File: src/rtl/shared_reg_arbiter_pkg.sv
// Shared definitions for the shared register arbiter: FSM state encoding,
// default geometry and a helper to size requester index fields.
package shared_reg_arbiter_pkg;

  typedef enum logic [1:0] {
    ST_IDLE  = 2'b00,
    ST_GRANT = 2'b01,
    ST_ACK   = 2'b10
  } state_t;

  localparam int DEF_N = 4;
  localparam int DEF_W = 8;

  // Width of an index able to address n requesters (never narrower than 1 bit).
  function automatic int idx_width(input int n);
    return (n <= 2) ? 1 : $clog2(n);
  endfunction

endpackage

File: src/rtl/shared_reg_arbiter_rr.sv
// Round-robin picker: returns the first set request bit found when searching
// upward from ptr and wrapping from N-1 back to 0. Purely combinational.
module rr_priority_pick
  import shared_reg_arbiter_pkg::*;
#(
  parameter int N = DEF_N,
  localparam int IW = idx_width(N)
) (
  input  logic [N-1:0]  req,
  input  logic [IW-1:0] ptr,
  output logic          found,
  output logic [IW-1:0] idx
);

  localparam logic [IW:0] N_EXT = (IW+1)'(N);

  logic [IW:0] sum_s;
  logic [IW:0] cand_s;
  logic        hit_s;

  // Scan from the farthest candidate back to ptr so the closest request wins last.
  always_comb begin
    found  = 1'b0;
    idx    = {IW{1'b0}};
    sum_s  = {(IW+1){1'b0}};
    cand_s = {(IW+1){1'b0}};
    hit_s  = 1'b0;
    for (int k = N - 1; k >= 0; k--) begin
      sum_s  = {1'b0, ptr} + (IW+1)'(k);
      cand_s = (sum_s >= N_EXT) ? (sum_s - N_EXT) : sum_s;
      hit_s  = req[cand_s[IW-1:0]];
      found  = found | hit_s;
      idx    = hit_s ? cand_s[IW-1:0] : idx;
    end
  end

endmodule

File: src/rtl/shared_reg_arbiter.sv
// Shared register arbiter: N requesters compete round-robin for a single
// W-bit register. A transfer is IDLE (pick) -> GRANT (write if request still
// held) -> ACK (one-cycle done pulse, advance pointer past the winner).
module shared_reg_arbiter
  import shared_reg_arbiter_pkg::*;
#(
  parameter int N = DEF_N,
  parameter int W = DEF_W
) (
  input  logic           CLK,
  input  logic           RST_N,
  input  logic [N-1:0]   REQ,
  input  logic [N*W-1:0] WDATA,
  output logic [N-1:0]   GNT,
  output logic [N-1:0]   ACK,
  output logic [W-1:0]   Q,
  output logic           BUSY
);

  localparam int IW = idx_width(N);
  localparam logic [IW-1:0] LAST_IDX = IW'(N - 1);

  state_t        state_r;
  state_t        state_nxt;
  logic [IW-1:0] ptr_r;
  logic [IW-1:0] ptr_nxt;
  logic [IW-1:0] idx_r;
  logic [IW-1:0] idx_nxt;
  logic [N-1:0]  gnt_r;
  logic [N-1:0]  gnt_nxt;
  logic [N-1:0]  ack_r;
  logic [N-1:0]  ack_nxt;
  logic [W-1:0]  q_r;
  logic [W-1:0]  q_nxt;

  logic          pick_found_s;
  logic [IW-1:0] pick_idx_s;
  logic          req_held_s;
  logic [W-1:0]  wdata_sel_s;

  function automatic logic [N-1:0] one_hot(input logic [IW-1:0] i);
    logic [N-1:0] v;
    v    = {N{1'b0}};
    v[i] = 1'b1;
    return v;
  endfunction

  rr_priority_pick #(.N(N)) u_pick (
    .req   (REQ),
    .ptr   (ptr_r),
    .found (pick_found_s),
    .idx   (pick_idx_s)
  );

  // Only the latched winner's request and data matter once a grant is out.
  assign req_held_s  = REQ[idx_r];
  assign wdata_sel_s = WDATA[idx_r*W +: W];

  // FSM state register with synchronous active-low reset.
  always_ff @(posedge CLK) begin
    if (!RST_N) begin
      state_r <= ST_IDLE;
    end else begin
      state_r <= state_nxt;
    end
  end

  // Next-state logic: pick, then write-or-abort, then always return to IDLE.
  always_comb begin
    state_nxt = state_r;
    case (state_r)
      ST_IDLE:  state_nxt = pick_found_s ? ST_GRANT : ST_IDLE;
      ST_GRANT: state_nxt = req_held_s ? ST_ACK : ST_IDLE;
      ST_ACK:   state_nxt = ST_IDLE;
      default:  state_nxt = ST_IDLE;
    endcase
  end

  // Output/datapath next values: grant, done pulse, register load and pointer.
  always_comb begin
    ptr_nxt = ptr_r;
    idx_nxt = idx_r;
    gnt_nxt = gnt_r;
    ack_nxt = {N{1'b0}};
    q_nxt   = q_r;
    case (state_r)
      ST_IDLE: begin
        if (pick_found_s) begin
          idx_nxt = pick_idx_s;
          gnt_nxt = one_hot(pick_idx_s);
        end else begin
          gnt_nxt = {N{1'b0}};
        end
      end
      ST_GRANT: begin
        if (req_held_s) begin
          q_nxt   = wdata_sel_s;
          ack_nxt = one_hot(idx_r);
        end else begin
          // Abort: winner withdrew, pointer stays so nobody loses their turn.
          gnt_nxt = {N{1'b0}};
        end
      end
      ST_ACK: begin
        gnt_nxt = {N{1'b0}};
        ptr_nxt = (idx_r == LAST_IDX) ? {IW{1'b0}} : (idx_r + IW'(1));
      end
      default: begin
        gnt_nxt = {N{1'b0}};
      end
    endcase
  end

  // Datapath registers; reset clears everything so no pulse survives a reset.
  always_ff @(posedge CLK) begin
    if (!RST_N) begin
      ptr_r <= {IW{1'b0}};
      idx_r <= {IW{1'b0}};
      gnt_r <= {N{1'b0}};
      ack_r <= {N{1'b0}};
      q_r   <= {W{1'b0}};
    end else begin
      ptr_r <= ptr_nxt;
      idx_r <= idx_nxt;
      gnt_r <= gnt_nxt;
      ack_r <= ack_nxt;
      q_r   <= q_nxt;
    end
  end

  assign GNT  = gnt_r;
  assign ACK  = ack_r;
  assign Q    = q_r;
  assign BUSY = (state_r != ST_IDLE);

endmodule

File: config.mk
export PLATFORM = asap7
export DESIGN_NAME = shared_reg_arbiter
export DESIGN_NICKNAME = d
export VERILOG_FILES = /design/src/rtl/shared_reg_arbiter_pkg.sv /design/src/rtl/shared_reg_arbiter_rr.sv /design/src/rtl/shared_reg_arbiter.sv
export SDC_FILE = /design/constraint.sdc
export NUM_CORES = 1
export LEC_CHECK = 0
export ABC_AREA = 0
export BUFFER_PORTS_ARGS = -buffer_cell BUFx2_ASAP7_75t_R
export CORE_UTILIZATION = 51
export CORNER = BC
export CTS_BUF_LIST = BUFx4_ASAP7_75t_R BUFx8_ASAP7_75t_R
export CTS_CLUSTER_DIAMETER = 40
export DETAILED_ROUTE_END_ITERATION = 6
export GPL_TIMING_DRIVEN = 0
export HOLD_SLACK_MARGIN = 6.0
export PLACE_DENSITY_LB_ADDON = 0.25
export SLEW_MARGIN = 20
export SYNTH_ARGS = -nofsm -noshare
export SYNTH_HDL_FRONTEND = slang
export SYNTH_SLANG_ARGS = --single-unit
File: constraint.sdc
# times in ps, capacitances in fF
create_clock -name CLK -period 190 [get_ports CLK]
set_input_delay 38 -clock CLK [delete_from_list [all_inputs] [get_ports CLK]]
set_output_delay 38 -clock CLK [all_outputs]
set_load 5 [all_outputs]
File: asap7_excerpts/config.mk
# Excerpt of asap7/config.mk
# The design's config.mk overrides what is set with ?=.
export DONT_USE_CELLS          = *x1p*_ASAP7* *xp*_ASAP7*
export DONT_USE_CELLS          += SDF* ICG*
export IO_PLACER_H             ?= M4
export IO_PLACER_V             ?= M5
export MIN_ROUTING_LAYER       ?= M2
export MIN_CLK_ROUTING_LAYER   ?= M4
export MAX_ROUTING_LAYER       ?= M7
File: asap7_excerpts/tech.lef
# Excerpt of asap7/lef/asap7_tech_1x_201209.lef
LAYER M1
  TYPE ROUTING ;
  DIRECTION VERTICAL ;
  PITCH 0.036 ;
  WIDTH 0.018 ;
END M1
LAYER M2
  TYPE ROUTING ;
  DIRECTION HORIZONTAL ;
  WIDTH 0.018 ;
  PITCH 0.045 0.036 ;
END M2
LAYER M3
  TYPE ROUTING ;
  DIRECTION VERTICAL ;
  PITCH 0.036 ;
  WIDTH 0.018 ;
END M3
LAYER M4
  TYPE ROUTING ;
  DIRECTION HORIZONTAL ;
  PITCH 0.048 ;
  WIDTH 0.024 ;
END M4
LAYER M5
  TYPE ROUTING ;
  DIRECTION VERTICAL ;
  PITCH 0.048 ;
  WIDTH 0.024 ;
END M5
LAYER M6
  TYPE ROUTING ;
  DIRECTION HORIZONTAL ;
  PITCH 0.064 ;
  WIDTH 0.032 ;
END M6
LAYER M7
  TYPE ROUTING ;
  DIRECTION VERTICAL ;
  PITCH 0.064 ;
  WIDTH 0.032 ;
  TYPE ROUTING ;
  DIRECTION VERTICAL ;
END M7
# Excerpt of asap7/lef/asap7sc7p5t_28_R_1x_220121a.lef
SITE asap7sc7p5t
  CLASS CORE ;
  SIZE 0.054 BY 0.270 ;
END asap7sc7p5t
File: asap7_excerpts/setRC.tcl
# Excerpt of asap7/setRC.tcl
# Resistance in kohm and capacitance in fF, per um of wire. Final timing uses extracted values instead.
set_layer_rc -layer M2 -resistance 4.62311E-02 -capacitance 1.84542E-01
set_layer_rc -layer M3 -resistance 3.63251E-02 -capacitance 1.53955E-01
set_layer_rc -layer M4 -resistance 2.03083E-02 -capacitance 1.89434E-01
set_layer_rc -layer M5 -resistance 1.93005E-02 -capacitance 1.71593E-01
set_layer_rc -layer M6 -resistance 1.18619E-02 -capacitance 1.76146E-01
set_layer_rc -layer M7 -resistance 1.25311E-02 -capacitance 1.47030E-01
set_wire_rc -signal -resistance 3.23151E-02 -capacitance 1.73323E-01
set_wire_rc -clock -resistance 5.13971E-02 -capacitance 1.44549E-01
File: asap7_excerpts/cells.lib
/* Excerpt of the cell library that the flow read, with its values unchanged. It holds, for a
   selection of cell families, the type with the most instances after synthesis of run 1. It also
   covers part of the worst setup path after synthesis of run 1. Some of that path's arcs have their
   delay table, in full. Of an arc's conditions, only those that set its delay on the path are kept.
   The other tables are samples, cut to their first index points. Units and nominal conditions, the
   same in each file, are given once. Everything else is left out. */
/* asap7/lib/NLDM/asap7sc7p5t_AO_RVT_FF_nldm_211120.lib.gz */
library (asap7sc7p5t_AO_RVT_FF_nldm_211120) {
  delay_model : table_lookup;
  capacitive_load_unit (1,ff);
  leakage_power_unit : "1pW";
  time_unit : "1ps";
  voltage_unit : "1V";
  nom_temperature : 0;
  nom_voltage : 0.77;
  operating_conditions (PVT_0P77V_0C) {
    process : 1;
    temperature : 0;
    voltage : 0.77;
  }
  lu_table_template (delay_template_7x7_x1) {
    variable_1 : input_net_transition;
    variable_2 : total_output_net_capacitance;
  }
  cell (AO22x2_ASAP7_75t_R) {
    area : 0.1458;
    pin (Y) {
      direction : output;
      function : "(A1 * A2) + (B1 * B2)";
      timing () {
        related_pin : "A1";
        timing_sense : positive_unate;
        timing_type : combinational;
        when : "(A2 * !B1 * B2)";
        cell_fall (delay_template_7x7_x1) {
          index_1 ("5, 10, 20, 40, 80, 160, 320");
          index_2 ("1.44, 2.88, 5.76, 11.52, 23.04, 46.08, 92.16");
          values ( \
            "19.2443, 21.7692, 25.939, 33.2021, 46.8636, 73.7016, 127.201", \
            "20.4851, 23.0112, 27.1854, 34.4766, 48.1405, 74.9858, 128.486", \
            "22.8872, 25.4005, 29.5025, 36.7809, 50.5001, 77.3367, 130.83", \
            "26.8614, 29.446, 33.6461, 40.9912, 54.6123, 81.4828, 134.975", \
            "32.8339, 35.5281, 39.8829, 47.3259, 61.0549, 87.8821, 141.373", \
            "41.6777, 44.6014, 49.1818, 56.8116, 70.6575, 97.5913, 151.151", \
            "55.0281, 58.2588, 63.2989, 71.34, 85.4216, 112.422, 165.915" \
          );
        }
      }
    }
    pin (A1) {
      direction : input;
      capacitance : 0.572704;
      rise_capacitance : 0.572704;
      fall_capacitance : 0.572347;
    }
    pin (A2) {
      direction : input;
      capacitance : 0.622443;
      rise_capacitance : 0.615006;
      fall_capacitance : 0.622443;
    }
    pin (B1) {
      direction : input;
      capacitance : 0.609381;
      rise_capacitance : 0.609381;
      fall_capacitance : 0.601837;
    }
    pin (B2) {
      direction : input;
      capacitance : 0.648766;
      rise_capacitance : 0.648766;
      fall_capacitance : 0.64873;
    }
  }
}
/* asap7/lib/NLDM/asap7sc7p5t_INVBUF_RVT_FF_nldm_220122.lib.gz */
library (asap7sc7p5t_INVBUF_RVT_FF_nldm_211120) {
  power_lut_template (power_template_7x7_x1) {
    variable_1 : input_transition_time;
    variable_2 : total_output_net_capacitance;
  }
  cell (INVx1_ASAP7_75t_R) {
    area : 0.04374;
    leakage_power () {
      value : 32.6162;
    }
    pin (Y) {
      direction : output;
      function : "!A";
      internal_power () {
        related_pin : "A";
        rise_power (power_template_7x7_x1) {
          index_1 ("5, 10, 20");
          index_2 ("0.72, 1.44");
          values ( \
            "0.156114, 0.160783", \
            "0.150311, 0.153121", \
            "0.152338, 0.153436" \
          );
        }
      }
    }
    pin (A) {
      direction : input;
      capacitance : 0.683716;
      rise_capacitance : 0.683678;
      fall_capacitance : 0.683716;
    }
  }
}
/* asap7/lib/NLDM/asap7sc7p5t_SIMPLE_RVT_FF_nldm_211120.lib.gz */
library (asap7sc7p5t_SIMPLE_RVT_FF_nldm_250407) {
  lu_table_template (delay_template_7x7) {
    variable_1 : input_net_transition;
    variable_2 : total_output_net_capacitance;
  }
  cell (AND2x2_ASAP7_75t_R) {
    area : 0.08748;
    pin (Y) {
      direction : output;
      function : "(A * B)";
      timing () {
        related_pin : "A";
        timing_sense : positive_unate;
        timing_type : combinational;
        cell_fall (delay_template_7x7) {
          index_1 ("5, 10, 20, 40, 80, 160, 320");
          index_2 ("1.44, 2.88, 5.76, 11.52, 23.04, 46.08, 92.16");
          values ( \
            "14.7889, 17.0451, 20.8803, 27.86, 41.3652, 68.1907, 121.715", \
            "16.4898, 18.7461, 22.5859, 29.5735, 43.0813, 69.8785, 123.438", \
            "19.8157, 22.0731, 25.917, 32.9184, 46.4411, 73.2667, 126.787", \
            "25.0816, 27.4386, 31.3662, 38.4146, 51.9648, 78.7589, 132.277", \
            "32.54, 35.0937, 39.1746, 46.3279, 59.9448, 86.7175, 140.217", \
            "43.3031, 46.1448, 50.5439, 57.8752, 71.442, 98.2539, 151.8", \
            "59.4116, 62.6412, 67.507, 75.2738, 89.032, 115.719, 169.205" \
          );
        }
      }
    }
    pin (A) {
      direction : input;
      capacitance : 0.565527;
      rise_capacitance : 0.565527;
      fall_capacitance : 0.554236;
    }
    pin (B) {
      direction : input;
      capacitance : 0.577011;
      rise_capacitance : 0.576139;
      fall_capacitance : 0.577011;
    }
  }
  cell (NAND2x1_ASAP7_75t_R) {
    area : 0.08748;
    cell_leakage_power : 73.0228;
    leakage_power () {
      value : 73.0228;
    }
    pin (Y) {
      direction : output;
      function : "(!A) + (!B)";
    }
    pin (A) {
      direction : input;
      capacitance : 1.07898;
      rise_capacitance : 1.07898;
      fall_capacitance : 1.04531;
    }
    pin (B) {
      direction : input;
      capacitance : 1.08055;
      rise_capacitance : 1.07894;
      fall_capacitance : 1.08055;
    }
  }
  cell (NAND2x2_ASAP7_75t_R) {
    area : 0.1458;
    pin (Y) {
      direction : output;
      function : "(!A) + (!B)";
      timing () {
        related_pin : "B";
        timing_sense : negative_unate;
        timing_type : combinational;
        cell_rise (delay_template_7x7) {
          index_1 ("5, 10, 20, 40, 80, 160, 320");
          index_2 ("1.44, 2.88, 5.76, 11.52, 23.04, 46.08, 92.16");
          values ( \
            "6.34255, 8.44249, 12.4331, 20.1678, 35.4578, 65.9191, 126.773", \
            "7.92297, 10.0419, 14.0515, 21.8378, 37.182, 67.673, 128.519", \
            "10.1703, 12.9648, 17.418, 25.23, 40.6147, 71.1516, 132.055", \
            "13.4707, 17.103, 22.9483, 32.1045, 47.5638, 78.1597, 139.102", \
            "18.4065, 23.1983, 30.8732, 42.9056, 61.3501, 92.3147, 153.208", \
            "26.0384, 32.2279, 42.4121, 58.3301, 82.613, 119.963, 181.664", \
            "38.362, 46.5426, 59.8287, 80.7345, 113.105, 162.384, 237.035" \
          );
        }
      }
    }
    pin (A) {
      direction : input;
      capacitance : 2.09909;
      rise_capacitance : 2.09909;
      fall_capacitance : 2.03619;
    }
    pin (B) {
      direction : input;
      capacitance : 2.22176;
      rise_capacitance : 2.21795;
      fall_capacitance : 2.22176;
    }
  }
}
/* asap7/lib/NLDM/asap7sc7p5t_SEQ_RVT_FF_nldm_220123.lib */
library (asap7sc7p5t_SEQ_RVT_FF_nldm_220123) {
  power_lut_template (passive_power_template_7x1) {
    variable_1 : input_transition_time;
  }
  cell (DFFHQNx1_ASAP7_75t_R) {
    area : 0.2916;
    leakage_power () {
      value : 150.698;
    }
    pin (QN) {
      direction : output;
      function : "IQN";
    }
    pin (CLK) {
      direction : input;
      capacitance : 0.52201;
      rise_capacitance : 0.517449;
      fall_capacitance : 0.52201;
      internal_power () {
        when : "(!D * !QN)";
        fall_power (passive_power_template_7x1) {
          index_1 ("5, 10");
          values ( \
            "0.729938, 0.724046" \
          );
        }
      }
    }
    pin (D) {
      direction : input;
      capacitance : 0.62135;
      rise_capacitance : 0.62135;
      fall_capacitance : 0.619256;
    }
    ff (IQN,IQNN) {
      clocked_on : "CLK";
      next_state : "!D";
    }
  }
}
; ---- Word level (Yosys, flattened, before mapping)
; Index checks and enable logic that the tools add are counted.
[op_classes]
addsub = 8
n_lt_le_gt_ge = 12
eq_ne = 4
shift = 1
muxes = 29
bitwise_logic = 3
n_reduce_logical = 7
[op_table]
columns = operator, count
row1 = $shiftx 32x6->8, 1
row2 = $mux 2, 10
row3 = $lt 2x3->1 const B, 6
row4 = $bmux 1 s2, 5
row5 = $ge 3x3->1 const B, 3
row6 = $mux 1, 8
row7 = $mux 4, 2
row8 = $pmux 4 s2, 1
row9 = $sub 2x1->2 const B, 4
row10 = $add 2x2->3 const B, 2
row11 = $demux 1 s2, 2
row12 = $eq 2x2->1 const B, 2
row13 = $ge 2x1->1 const B, 2
row14 = $pmux 2 s2, 1
row15 = $reduce_and 2->1, 2
row16 = $add 2x1->3 const B, 1
row17 = $ge 2x3->1 const B, 1
row18 = $or 1x1->1, 3
row19 = $reduce_and 3->1, 1
row20 = $add 2x1->2 const B, 1
row21 = $eq 2x1->1 const B, 1
row22 = $logic_and 1x1->1, 2
row23 = $logic_not 2->1, 1
row24 = $ne 2x2->1 const B, 1
row25 = $reduce_bool 2->1, 1
[totals]
regBits = 22
inputBits = 38
out_inout_bits = 17
word_cells = 70

; ---- Depth between registers and ports, before layout
; Gate-level depths: netlist of run 1.
[depth]
ltp_word = 15
ltp_mapped = 7
mapped_depth_nobuf = 6

; ---- Modules after synthesis
; From an unflattened synthesis of run 1, not the netlist that was laid out.
[unflattened]
hier_cells = 168
hier_area_um2 = 18.837
[by_module_without_submodules]
columns = module, n_inst, cells_each, area_per_inst_um2, seq_area_each_um2
row1 = shared_reg_arbiter, 1, 153, 17.438, 6.415
row2 = rr_priority_pick, 1, 15, 1.400, 0.000

; ---- Least setup slack after synthesis of run 1
; OpenSTA, ideal clock, no wires.
[synth_timing]
kind = flip-flop to flip-flop
from = reg idx_r[0]
to = reg gnt_r[0], in the netlist GNT[0]
setup_ps = 9.4
arrival_ps = 161.1
required_time_ps = 180.6
slack_ps = 19.5
path_stages_with_launch = 7
path_buffers = 0
synth_period_minus_slack_ps = 170.5
path_cell_list = DFFHQNx1 > AND2x2 > AO21x1 > AO22x2 > NAND2x2 > INVx6 > AO32x1
[synth_via]
elab_chain_cells = 3
[synth_rtl]
columns = item, line
row1 = start: declaration, shared_reg_arbiter.sv:27  ; logic [IW-1:0] idx_r;
row2 = start signal: assignment, shared_reg_arbiter.sv:118  ; idx_r <= {IW{1'b0}};
row3 = start signal: assignment, shared_reg_arbiter.sv:124  ; idx_r <= idx_nxt;
row4 = $bmux 1 s2, shared_reg_arbiter.sv:56  ; assign req_held_s = REQ[idx_r];
row5 = $mux 1 (not written as such), shared_reg_arbiter.sv:56
row6 = $ne 2x2->1 (no line), n/a
row7 = end signal: assignment, shared_reg_arbiter.sv:119  ; gnt_r <= {N{1'b0}};
row8 = end signal: assignment, shared_reg_arbiter.sv:125  ; gnt_r <= gnt_nxt;
row9 = end: declaration, shared_reg_arbiter.sv:29  ; logic [N-1:0] gnt_r;
; Every way passes these cells. The select of a mux whose other input is x is not followed.
; A chain may end at the register's enable or synchronous reset.

; ---- Worst setup path in the final report of run 1
[layout_timing]
from = reg idx_r[0]
to = reg q_r[5], in the netlist Q[5]
[layout_via]
elab_chain_cells = 3
word_cells_on_any_way = 4
cone_classes = 1 x shift / 2 x mux / 1 x reduce/logical
[layout_rtl]
columns = item, line
row1 = "parallel branches: the longest is 3 deep, another holds $shiftx 32x6->8", n/a
row2 = end signal: assignment, shared_reg_arbiter.sv:121  ; q_r <= {W{1'b0}};
row3 = end signal: assignment, shared_reg_arbiter.sv:127  ; q_r <= q_nxt;
row4 = end: declaration, shared_reg_arbiter.sv:33  ; logic [W-1:0] q_r;
; Several ways; the timed one is not identified. The select of a mux whose other input is x is not followed.

; ---- Use of the excerpt's cells after synthesis of run 1
[synth_cell_usage]
columns = cell_type, count, total_area_um2
row1 = INVx1, 31, 1.356
row2 = DFFHQNx1, 22, 6.415
row3 = NAND2x1, 14, 1.225
row4 = AND2x2, 3, 0.262
row5 = AO22x2, 1, 0.146
row6 = NAND2x2, 1, 0.146
row7 = other types (19), 81, 8.792
row8 = total, 153, 18.342

; ---- Slew, load and delay along the worst setup path after synthesis of run 1
; OpenSTA, ideal clock, no wires.
[synth_launch]
kind = flip-flop to flip-flop
launch_clk_at_ps = 0.0
[synth_path_arcs]
columns = cell_type, arc, edge_in_out, input_transition_ps, output_load_fF, arc_delay_ps, out_arrival_ps
row1 = DFFHQNx1, CLK -> QN, rise -> fall, 0.0, 2.95, 40.2, 40.2
row2 = AND2x2, A -> Y, fall -> fall, 25.1, 0.63, 19.9, 60.1
row3 = AO21x1, B -> Y, fall -> fall, 5.8, 1.75, 18.2, 78.3
row4 = AO22x2, A1 -> Y, fall -> fall, 12.1, 3.32, 24.2, 102.4
row5 = NAND2x2, B -> Y, fall -> rise, 13.0, 13.79, 25.9, 128.3
row6 = INVx6, A -> Y, rise -> fall, 47.1, 5.10, 10.3, 138.6
row7 = AO32x1, B1 -> Y, fall -> fall, 13.4, 0.62, 22.5, 161.1
[synth_path_end]
arrival_ps = 161.1
required_time_ps = 180.6
slack_ps = 19.5

==> results of run 1 <==
## logic make-up after synthesis
group / after synthesis / share of synthesized area
AND/OR/NAND/NOR: 36 / 0.180
AO/OA/AOI/OAI: 53 / 0.341
XOR/XNOR: 1 / 0.00874
flip-flops: 22 / 0.350
buffers and inverters: 41 / 0.120
## flip-flops by register name, summed over array words and instances (netlist names)
name     cells
idx_r        2
ptr_r        2
ACK          4
Q            8
GNT          4
state_r      2
## layout make-up
cell class | instances | area, um2
clock buffer | 4 | 0.481
buffer | 9 | 0.729
fill | 196 | 9.77
sequential | 22 | 6.42
inverter | 32 | 1.47
multi-input combinational | 90 | 9.72
tap | 42 | 1.22
timing repair buffer | 53 | 3.86
## power breakdown
group	total (mW)	internal [mW]	switching (mW)
Combinational	0.186	0.0842	0.101
Sequential	0.210	0.197	0.0122
Clock	0.114	0.0616	0.0526
## layout by cell type, fill, tap and decap left out
cell,synthesis,routed
BUFx4,0,3
NAND3x1,1,1
AO21x1,12,12
OR2x2,8,8
AO22x1,1,1
AND3x1,6,6
NOR2x1,1,1
INVx1,31,31
BUFx6f,1,1
DFFHQNx1,22,22
OAI21x1,9,9
NAND2x2,1,1
BUFx2,8,61
AO22x2,1,1
INVx6,1,1
OR4x1,1,1
AO32x1,4,4
AOI22x1,3,3
NAND2x1,14,14
AO221x1,2,2
BUFx8,0,1
AND4x1,1,1
AND2x2,3,3
OAI22x1,8,8
AOI21x1,1,1
XOR2x2,1,1
OA211x2,12,12
## routing by layer
metal	up-vias	routed length (um)	share of wire
M1	632	-	-
M7	-	0	0
M5	0	41	0.11
M2	779	133	0.34
M3	93	185	0.48
M4	40	29	0.075
M6	0	0	0
## through the flow
stage | utilization | power, mW | area (um2) | std cells
finish | 0.710 | 0.510 | 23.9 | 252
global route | 0.710 | 0.523 | 23.9 | 252
CTS | 0.710 | 0.511 | 23.9 | 252
detailed placement | 0.696 | 0.402 | 23.4 | 248
global placement | 0.696 | 0.398 | 23.4 | 248
floorplan | - | 0.357 | 18.3 | 153
## worst max-delay path: stages, from the launching register on
cell and delay (ps):
DFFHQNx1 47, BUFx2 32, BUFx2 30, OA211x2 27, AO21x1 18, OAI22x1 10
## how the worst max path moves through the flow
stage / from / endpoint / cells past startpoint
floorplan: idx_r[0] / GNT[0] / 6
global placement: REQ[0] / GNT[3] / 7
detailed placement: REQ[2] / GNT[1] / 7
CTS: idx_r[0] / Q[5] / 5
global route: idx_r[0] / Q[3] / 5
finish: idx_r[0] / Q[5] / 5
==> flow_summary.yaml, run 1 <==
routing:
  dr.pass1.iters: 4
  wl_per_cell_um: 1.54
  drc: 0
  routed_wl_um: 389
  first_iter_violations: 27
  antenna_left: 0
  vias: 1544
  post_drt_via_cell_ratio: 6.13
global_routing:
  m2_usage: 0.154
  grt_max_degree: 13
  track_usage: 0.0778
  gr-usage-m3: 0.154
  grt_pass1_wl_um: 654
  top_usage_layer: "M3"
  grt-ovfl-total: 0
  grt_pass1_vias: 1543
  grt.m4_usage: 0.0201
final_layout:
  antenna-diode-count: 0
  nNetsFinal: 249
  final_layout_size_suffix_gt1_frac: 0.443
  syn_to_final_growth_pct: 30.4
pwr:
  p_leak_nw: 14.2
  power_density_nw_per_um2: 21300
  vdd_drop_max_uv: 7150
cts:
  cts_resized: 0
  ctsHoldBuffers: 0
  cts_tree: "built"
  worstSkewPairLatency_ps: 39
  htreeDepth: 1
  cts_buffers: 3
  clock_path_buffers: 2
  ctsRootBufferMaster: "BUFx4"
  clock-sinks: 22
  cts_setup_buffers: 0
  clk_pin_slew_ps: 18
setup_path:
  path_class: "register to register"
  r2r_cells: 5
  start_kind: "register"
  arrival_ps: 205
  critPathMaxFanout: 10
  rrSetupSlack_ps: 12
  endpoint_kind: "register"
  required_ps: 217
  timing.rr.end: "Q[5]"
  regToRegStartpoint: "idx_r[0]"
hold_path:
  hp-start: "WDATA[0]"
  whs_path_depth: 4
  worstHoldEndpoint: "Q[0]"
  hold_class: "primary input to register"
status:
  status: "finished, final reports clean"
timing:
  hold_slack_ps: 24.7
  fin_ws_ps: 12.1
  final_max_slew_viol_count: 0
  worst_slew_pin_slew_ps: 76.4
  finalCriticalPeriod_ps: 178
  slew-limit-headroom: 0.761
  fin_crit_sh: 0.936
  hold_viol_final: 0
  rsz0062_at_grt: "no"
  skew_ps: 1.62
  finalSetupViolations: 0
  max_freq_ghz: 5.62
  finalSetupTns_ps: 0
floorplan:
  ios: 55
  core_region_area_um2: 33.7
  num_rows: 21
  start_util: 0.545
  die_width_um: 8.00
  fp.dieH_um: 8.00
  dieArea_um2: 63.9
synth:
  syn_avg_cell_area_um2: 0.120
  synthFlopType: "DFFHQNx1"
  synthArstFlopShare: 0
  syn-num-nets: 191
  ys_ff_latch: 22
  synth_common_cells: "INVx1, DFFHQNx1, NAND2x1"
  ys_warn_count: 1
  yosysTopAreaCell: "DFFHQNx1"
  netlist.area_leader.share: 0.350
  netlist_top_cells_area: "DFFHQNx1, OA211x2, INVx1"
  syn-cell-area_um2: 18.3
  synth_most_common_cell: "INVx1"
  synth.distinct_cells: 25
  ys_seq_area_frac: 0.350
  syn_inst: 153
place:
  place.gp.congestion: 0.495
  dp_hpwl_um: 331
  pre_cts_ws_ps: 4.74
  port_buffers: 53
run:
  cap_viol_max_count: 0
No activity file was read; power rests on OpenSTA's default activity.
==> run 2: changes to the inputs <==
==> constraint.sdc (replaced) <==
# times in ps, capacitances in fF
create_clock -name CLK -period 190 [get_ports CLK]
set_input_delay 57 -clock CLK [delete_from_list [all_inputs] [get_ports CLK]]
set_output_delay 57 -clock CLK [all_outputs]
set_load 5 [all_outputs]
==> run 2 against run 1 <==
- clock skew barely moved
- fmax fell by 4.7%
- critical path depth fell by 3
- power barely moved
- highest routed layer unchanged
- count of clock-buffer cells in the layout did not move
- sequential share of layout area barely moved
- non-clock buffer count did not move
- design area barely moved
- global-route usage did not move
==> flow_summary.yaml, run 2 (same netlist as run 1, synthesis figures left out) <==
pwr:
  power_density_nw_per_um2: 21300
  vdd_drop_max_uv: 7140
  combinationalPowerShare: 0.364
  p_leak_nw: 14.2
  internal_power_uw: 343
  clock_power_share: 0.224
  p_sw_uw: 166
  p_seq_frac: 0.412
  power_uw: 509
  swShare: 0.326
routing:
  wl_per_cell_um: 1.55
  routed_wl_um: 390
  dr.pass1.iters: 4
  antenna_left: 0
  drc: 0
  vias: 1545
  post_drt_via_cell_ratio: 6.13
  first_iter_violations: 27
final_layout:
  nNetsFinal: 249
  fillers: 196
  layout_commonest_cell: "BUFx2"
  antenna-diode-count: 0
  layout_common_cells: "BUFx2, INVx1, DFFHQNx1"
  multi_input_comb_area_um2: 9.72
  largest_reg_flops: 8
  syn_to_final_growth_pct: 30.4
  stdcell_count: 252
  final_layout_size_suffix_gt1_frac: 0.448
  fin_util: 0.710
  design_area_um2: 23.9
  seq_area_um2: 6.43
timing:
  finalSetupViolations: 0
  skew_ps: 1.60
  worst_slew_pin_slew_ps: 76.4
  fin_crit_sh: 0.983
  slew-limit-headroom: 0.761
  rsz0062_at_grt: "no"
  finalSetupTns_ps: 0
  final_max_slew_viol_count: 0
  max_freq_ghz: 5.36
  hold_viol_final: 0
  finalCriticalPeriod_ps: 187
floorplan:
  core_region_area_um2: 33.7
  num_rows: 21
  dieArea_um2: 63.9
  die_width_um: 8.00
  fp.dieH_um: 8.00
  start_util: 0.545
  ios: 55
cts:
  ctsRootBufferMaster: "BUFx4"
  clock-sinks: 22
  cts_setup_buffers: 0
  htreeDepth: 1
  ctsHoldBuffers: 0
  clk_pin_slew_ps: 18
  cts_tree: "built"
  clock_path_buffers: 2
  cts_resized: 1
  cts_buffers: 3
  worstSkewPairLatency_ps: 39
setup_path:
  path_class: "register to primary output"
  critPathMaxFanout: 6
  cp_slowest_cell: "DFFHQNx2"
  crit_chain: "NAND2x1 -> BUFx2"
  required_ps: 133
  arrival_ps: 130
  critPathMaxStageDelay_ps: 54
  endpoint_kind: "primary output"
  start_kind: "register"
global_routing:
  grt-ovfl-total: 0
  grt_pass1_vias: 1543
  grt_max_degree: 13
  grt_pass1_wl_um: 654
  track_usage: 0.0778
place:
  placed_cells_incl_taps: 248
  port_buffers: 53
  dp_hpwl_um: 331
  place.gp.congestion: 0.495
  dpl-instance-area_um2: 23.4
hold_path:
  hold_class: "register to register"
run:
  cap_viol_max_count: 0
status:
  status: "finished, final reports clean"
## run 2: final cells by class
cell class,count,area share
tap,42,0.0512
clock buffer,4,0.0201
sequential,22,0.269
inverter,32,0.0615
timing repair buffer,53,0.161
buffer,9,0.0305
multi-input combinational,90,0.406
## run 2: worst max-delay path: cells and delay by family (launching register included)
family                 cells  cell delay [ps]
DFF                        1               54
and+or+nand+nor            1               15
buffers and inverters      1               21
## run 2: routing by layer
layer  track usage  wire [um]  vias up
M7               0          0        -
M3           0.154        185       96
M6               0          0        0
M2           0.154        132      777
M1               -          -      632
M4          0.0201         30       40
M5          0.0553         41        0
## run 2: path summary, 6_finish.rpt
path | from | end | slack (ps) | cells past startpoint
worst max-delay path | state_r[1] | BUSY | 3 | 2
worst min-delay path | Q[4] | Q[4] | 36 | 1
worst max register to register | idx_r[0] | Q[5] | 12 | 5
worst min register to register | Q[4] | Q[4] | 36 | 1
## run 2: through the flow
step | hold slack, ps | setup slack (ps)
global route | 35.9 | 0.696
detailed placement | 35.6 | -14.3
CTS | 35.7 | 2.87
floorplan | 34.4 | 11.6
global placement | 35.3 | -12.5
finish | 35.6 | 3.32
## run 2: power by group through the flow
stage / logic [mW] / registers (mW) / clock network (mW)
2_1_floorplan: 0.143 / 0.215 / 0
3_3_place_gp: 0.183 / 0.216 / 0
3_5_place_dp: 0.186 / 0.216 / 0
4_1_cts: 0.186 / 0.210 / 0.115
5_1_grt: 0.193 / 0.211 / 0.119
6_report: 0.186 / 0.210 / 0.114
==> run 3: changes to the inputs <==
--- a/config.mk
+++ b/config.mk
@@ -15,6 +15,7 @@
 export GPL_TIMING_DRIVEN = 0
 export HOLD_SLACK_MARGIN = 6.0
 export PLACE_DENSITY_LB_ADDON = 0.25
+export SETUP_SLACK_MARGIN = 15.0
 export SLEW_MARGIN = 20
 export SYNTH_ARGS = -nofsm -noshare
 export SYNTH_HDL_FRONTEND = slang
==> run 3 against run 2 <==
- critical path depth increased by 1
- clock power shrank 15%
- sequential share of layout area is 0.50 points lower
- cell count rose by 1.2%
- count of clock-buffer cells in the layout is 1 lower
- clock skew barely moved
- design area rose by 2.1%
- routed wire length down 2.6%
- via count is 0.19% lower
- first-iteration DRC count is 11% lower
- fmax is 6.3% higher
- critical path type unchanged
- critical endpoint unchanged
- largest cell class unchanged
==> flow_summary.yaml, run 3 (same netlist as run 1, synthesis figures left out) <==
status:
  status: "finished, final reports clean"
global_routing:
  grt_pass1_wl_um: 664
  track_usage: 0.0786
  grt_max_degree: 14
  grt_pass1_vias: 1614
  grt-ovfl-total: 0
routing:
  drc: 0
  wl_m4_um: 40
  route.m3.wl_um: 164
  vias: 1542
  first_iter_violations: 24
  dr.pass1.iters: 2
  wl_per_cell_um: 1.49
  routedLengthm2_um: 135
  routed_wl_um: 380
  post_drt_via_cell_ratio: 6.05
  antenna_left: 0
final_layout:
  syn_to_final_growth_pct: 33.2
  fin_util: 0.726
  layout_commonest_cell: "BUFx2"
  nNetsFinal: 252
  final_layout_size_suffix_gt1_frac: 0.465
  antenna-diode-count: 0
  stdcell_count: 255
  layout_common_cells: "BUFx2, INVx1, DFFHQNx1"
  largest_reg_flops: 8
setup_path:
  r2r_cells: 6
  cp-endpoint: "BUSY"
  endpoint_kind: "primary output"
  required_ps: 133
  path_class: "register to primary output"
  critPathMaxFanout: 4
  start_kind: "register"
  regToRegStartpoint: "state_r[1]"
  timing.rr.end: "Q[0]"
  arrival_ps: 119
  critPathLaunch: "state_r[0]"
  rrSetupSlack_ps: 18
floorplan:
  fp.dieH_um: 8.00
  ios: 55
  dieArea_um2: 63.9
  num_rows: 21
  core_region_area_um2: 33.7
  die_width_um: 8.00
  start_util: 0.545
cts:
  cts_tree: "built"
  cts_buffers: 3
  clock-sinks: 22
  clock_path_buffers: 2
  clk_pin_slew_ps: 18
  ctsHoldBuffers: 0
  htreeDepth: 1
  ctsRootBufferMaster: "BUFx4"
  worstSkewPairLatency_ps: 39
timing:
  finalSetupViolations: 0
  fin_crit_sh: 0.924
  max_freq_ghz: 5.70
  skew_ps: 1.63
  slew-limit-headroom: 0.758
  hold_viol_final: 0
  final_max_slew_viol_count: 0
  worst_slew_pin_slew_ps: 77.5
  finalCriticalPeriod_ps: 176
  rsz0062_at_grt: "yes"
pwr:
  p_leak_nw: 15.1
  power_density_nw_per_um2: 20500
  vdd_drop_max_uv: 6100
  power_uw: 501
hold_path:
  hold_class: "register to register"
place:
  placed_cells_incl_taps: 248
  dp_hpwl_um: 324
  port_buffers: 53
  place.gp.congestion: 0.485
run:
  cap_viol_max_count: 0
==> run 3: worst max-delay path, cell delays in order (launching register included) <==
cell and delay (ps):
DFFHQNx1 40, BUFx6f 17, NAND2x2 7, BUFx6f 15
==> run 3: power breakdown <==
| group | total (mW) | internal (mW) | leakage, nW | switching (mW) |
|---|---|---|---|---|
| Sequential | 0.210 | 0.198 | 3.68 | 0.0119 |
| Combinational | 0.195 | 0.0912 | 11.1 | 0.104 |
| Clock | 0.0967 | 0.0409 | 0.277 | 0.0557 |
==> run 3: worst min-delay path by stage <==
stage / startpoint / end / slack, ps / cells past startpoint
floorplan: Q[6] / Q[6] / 34 / 1
global placement: Q[2] / Q[2] / 35 / 1
detailed placement: Q[5] / Q[5] / 35 / 1
CTS: Q[5] / Q[5] / 36 / 1
global route: Q[5] / Q[5] / 36 / 1
finish: Q[5] / Q[5] / 36 / 1
==> run 3: metrics by stage <==
step / cell area [um2] / hold WS [ps] / TNS [ps] / setup WS (ps)
after detailed placement: 23.5 / 35.5 / -75.1 / -15.2
after CTS: 24.2 / 35.6 / 0 / 9.85
after floorplan: 18.5 / 34.4 / 0 / 11.9
after global routing: 24.4 / 35.7 / 0 / 11.5
final: 24.4 / 35.8 / 0 / 14.4
after global placement: 23.5 / 35.3 / -64.0 / -13.7
==> run 3: what timing repair did <==
item | CTS | global route
pin swaps | 1 | 0
resized for setup | 3 | 5
setup buffers | 2 | 1
setup endpoints to repair | 10 | 6
==> run 3: area by class of cell <==
cell class                      count  area, um2
Inverter                           32       1.47
Buffer                              9      0.758
Fill cell                         199       9.24
Multi-Input combinational cell     90       9.90
Tap cell                           42       1.22
Timing Repair Buffer               56       4.26
Clock buffer                        3      0.306
Clock inverter                      1     0.0729
Sequential cell                    22       6.44
==> run 3: layer usage <==
layer  track usage  up-vias  part of all wire
M3           0.143       99              0.43
M7               0        -                 0
M1               -      638                 -
M4          0.0189       33              0.11
M2           0.168      772              0.36
M5          0.0599        0              0.10
M6               0        0                 0
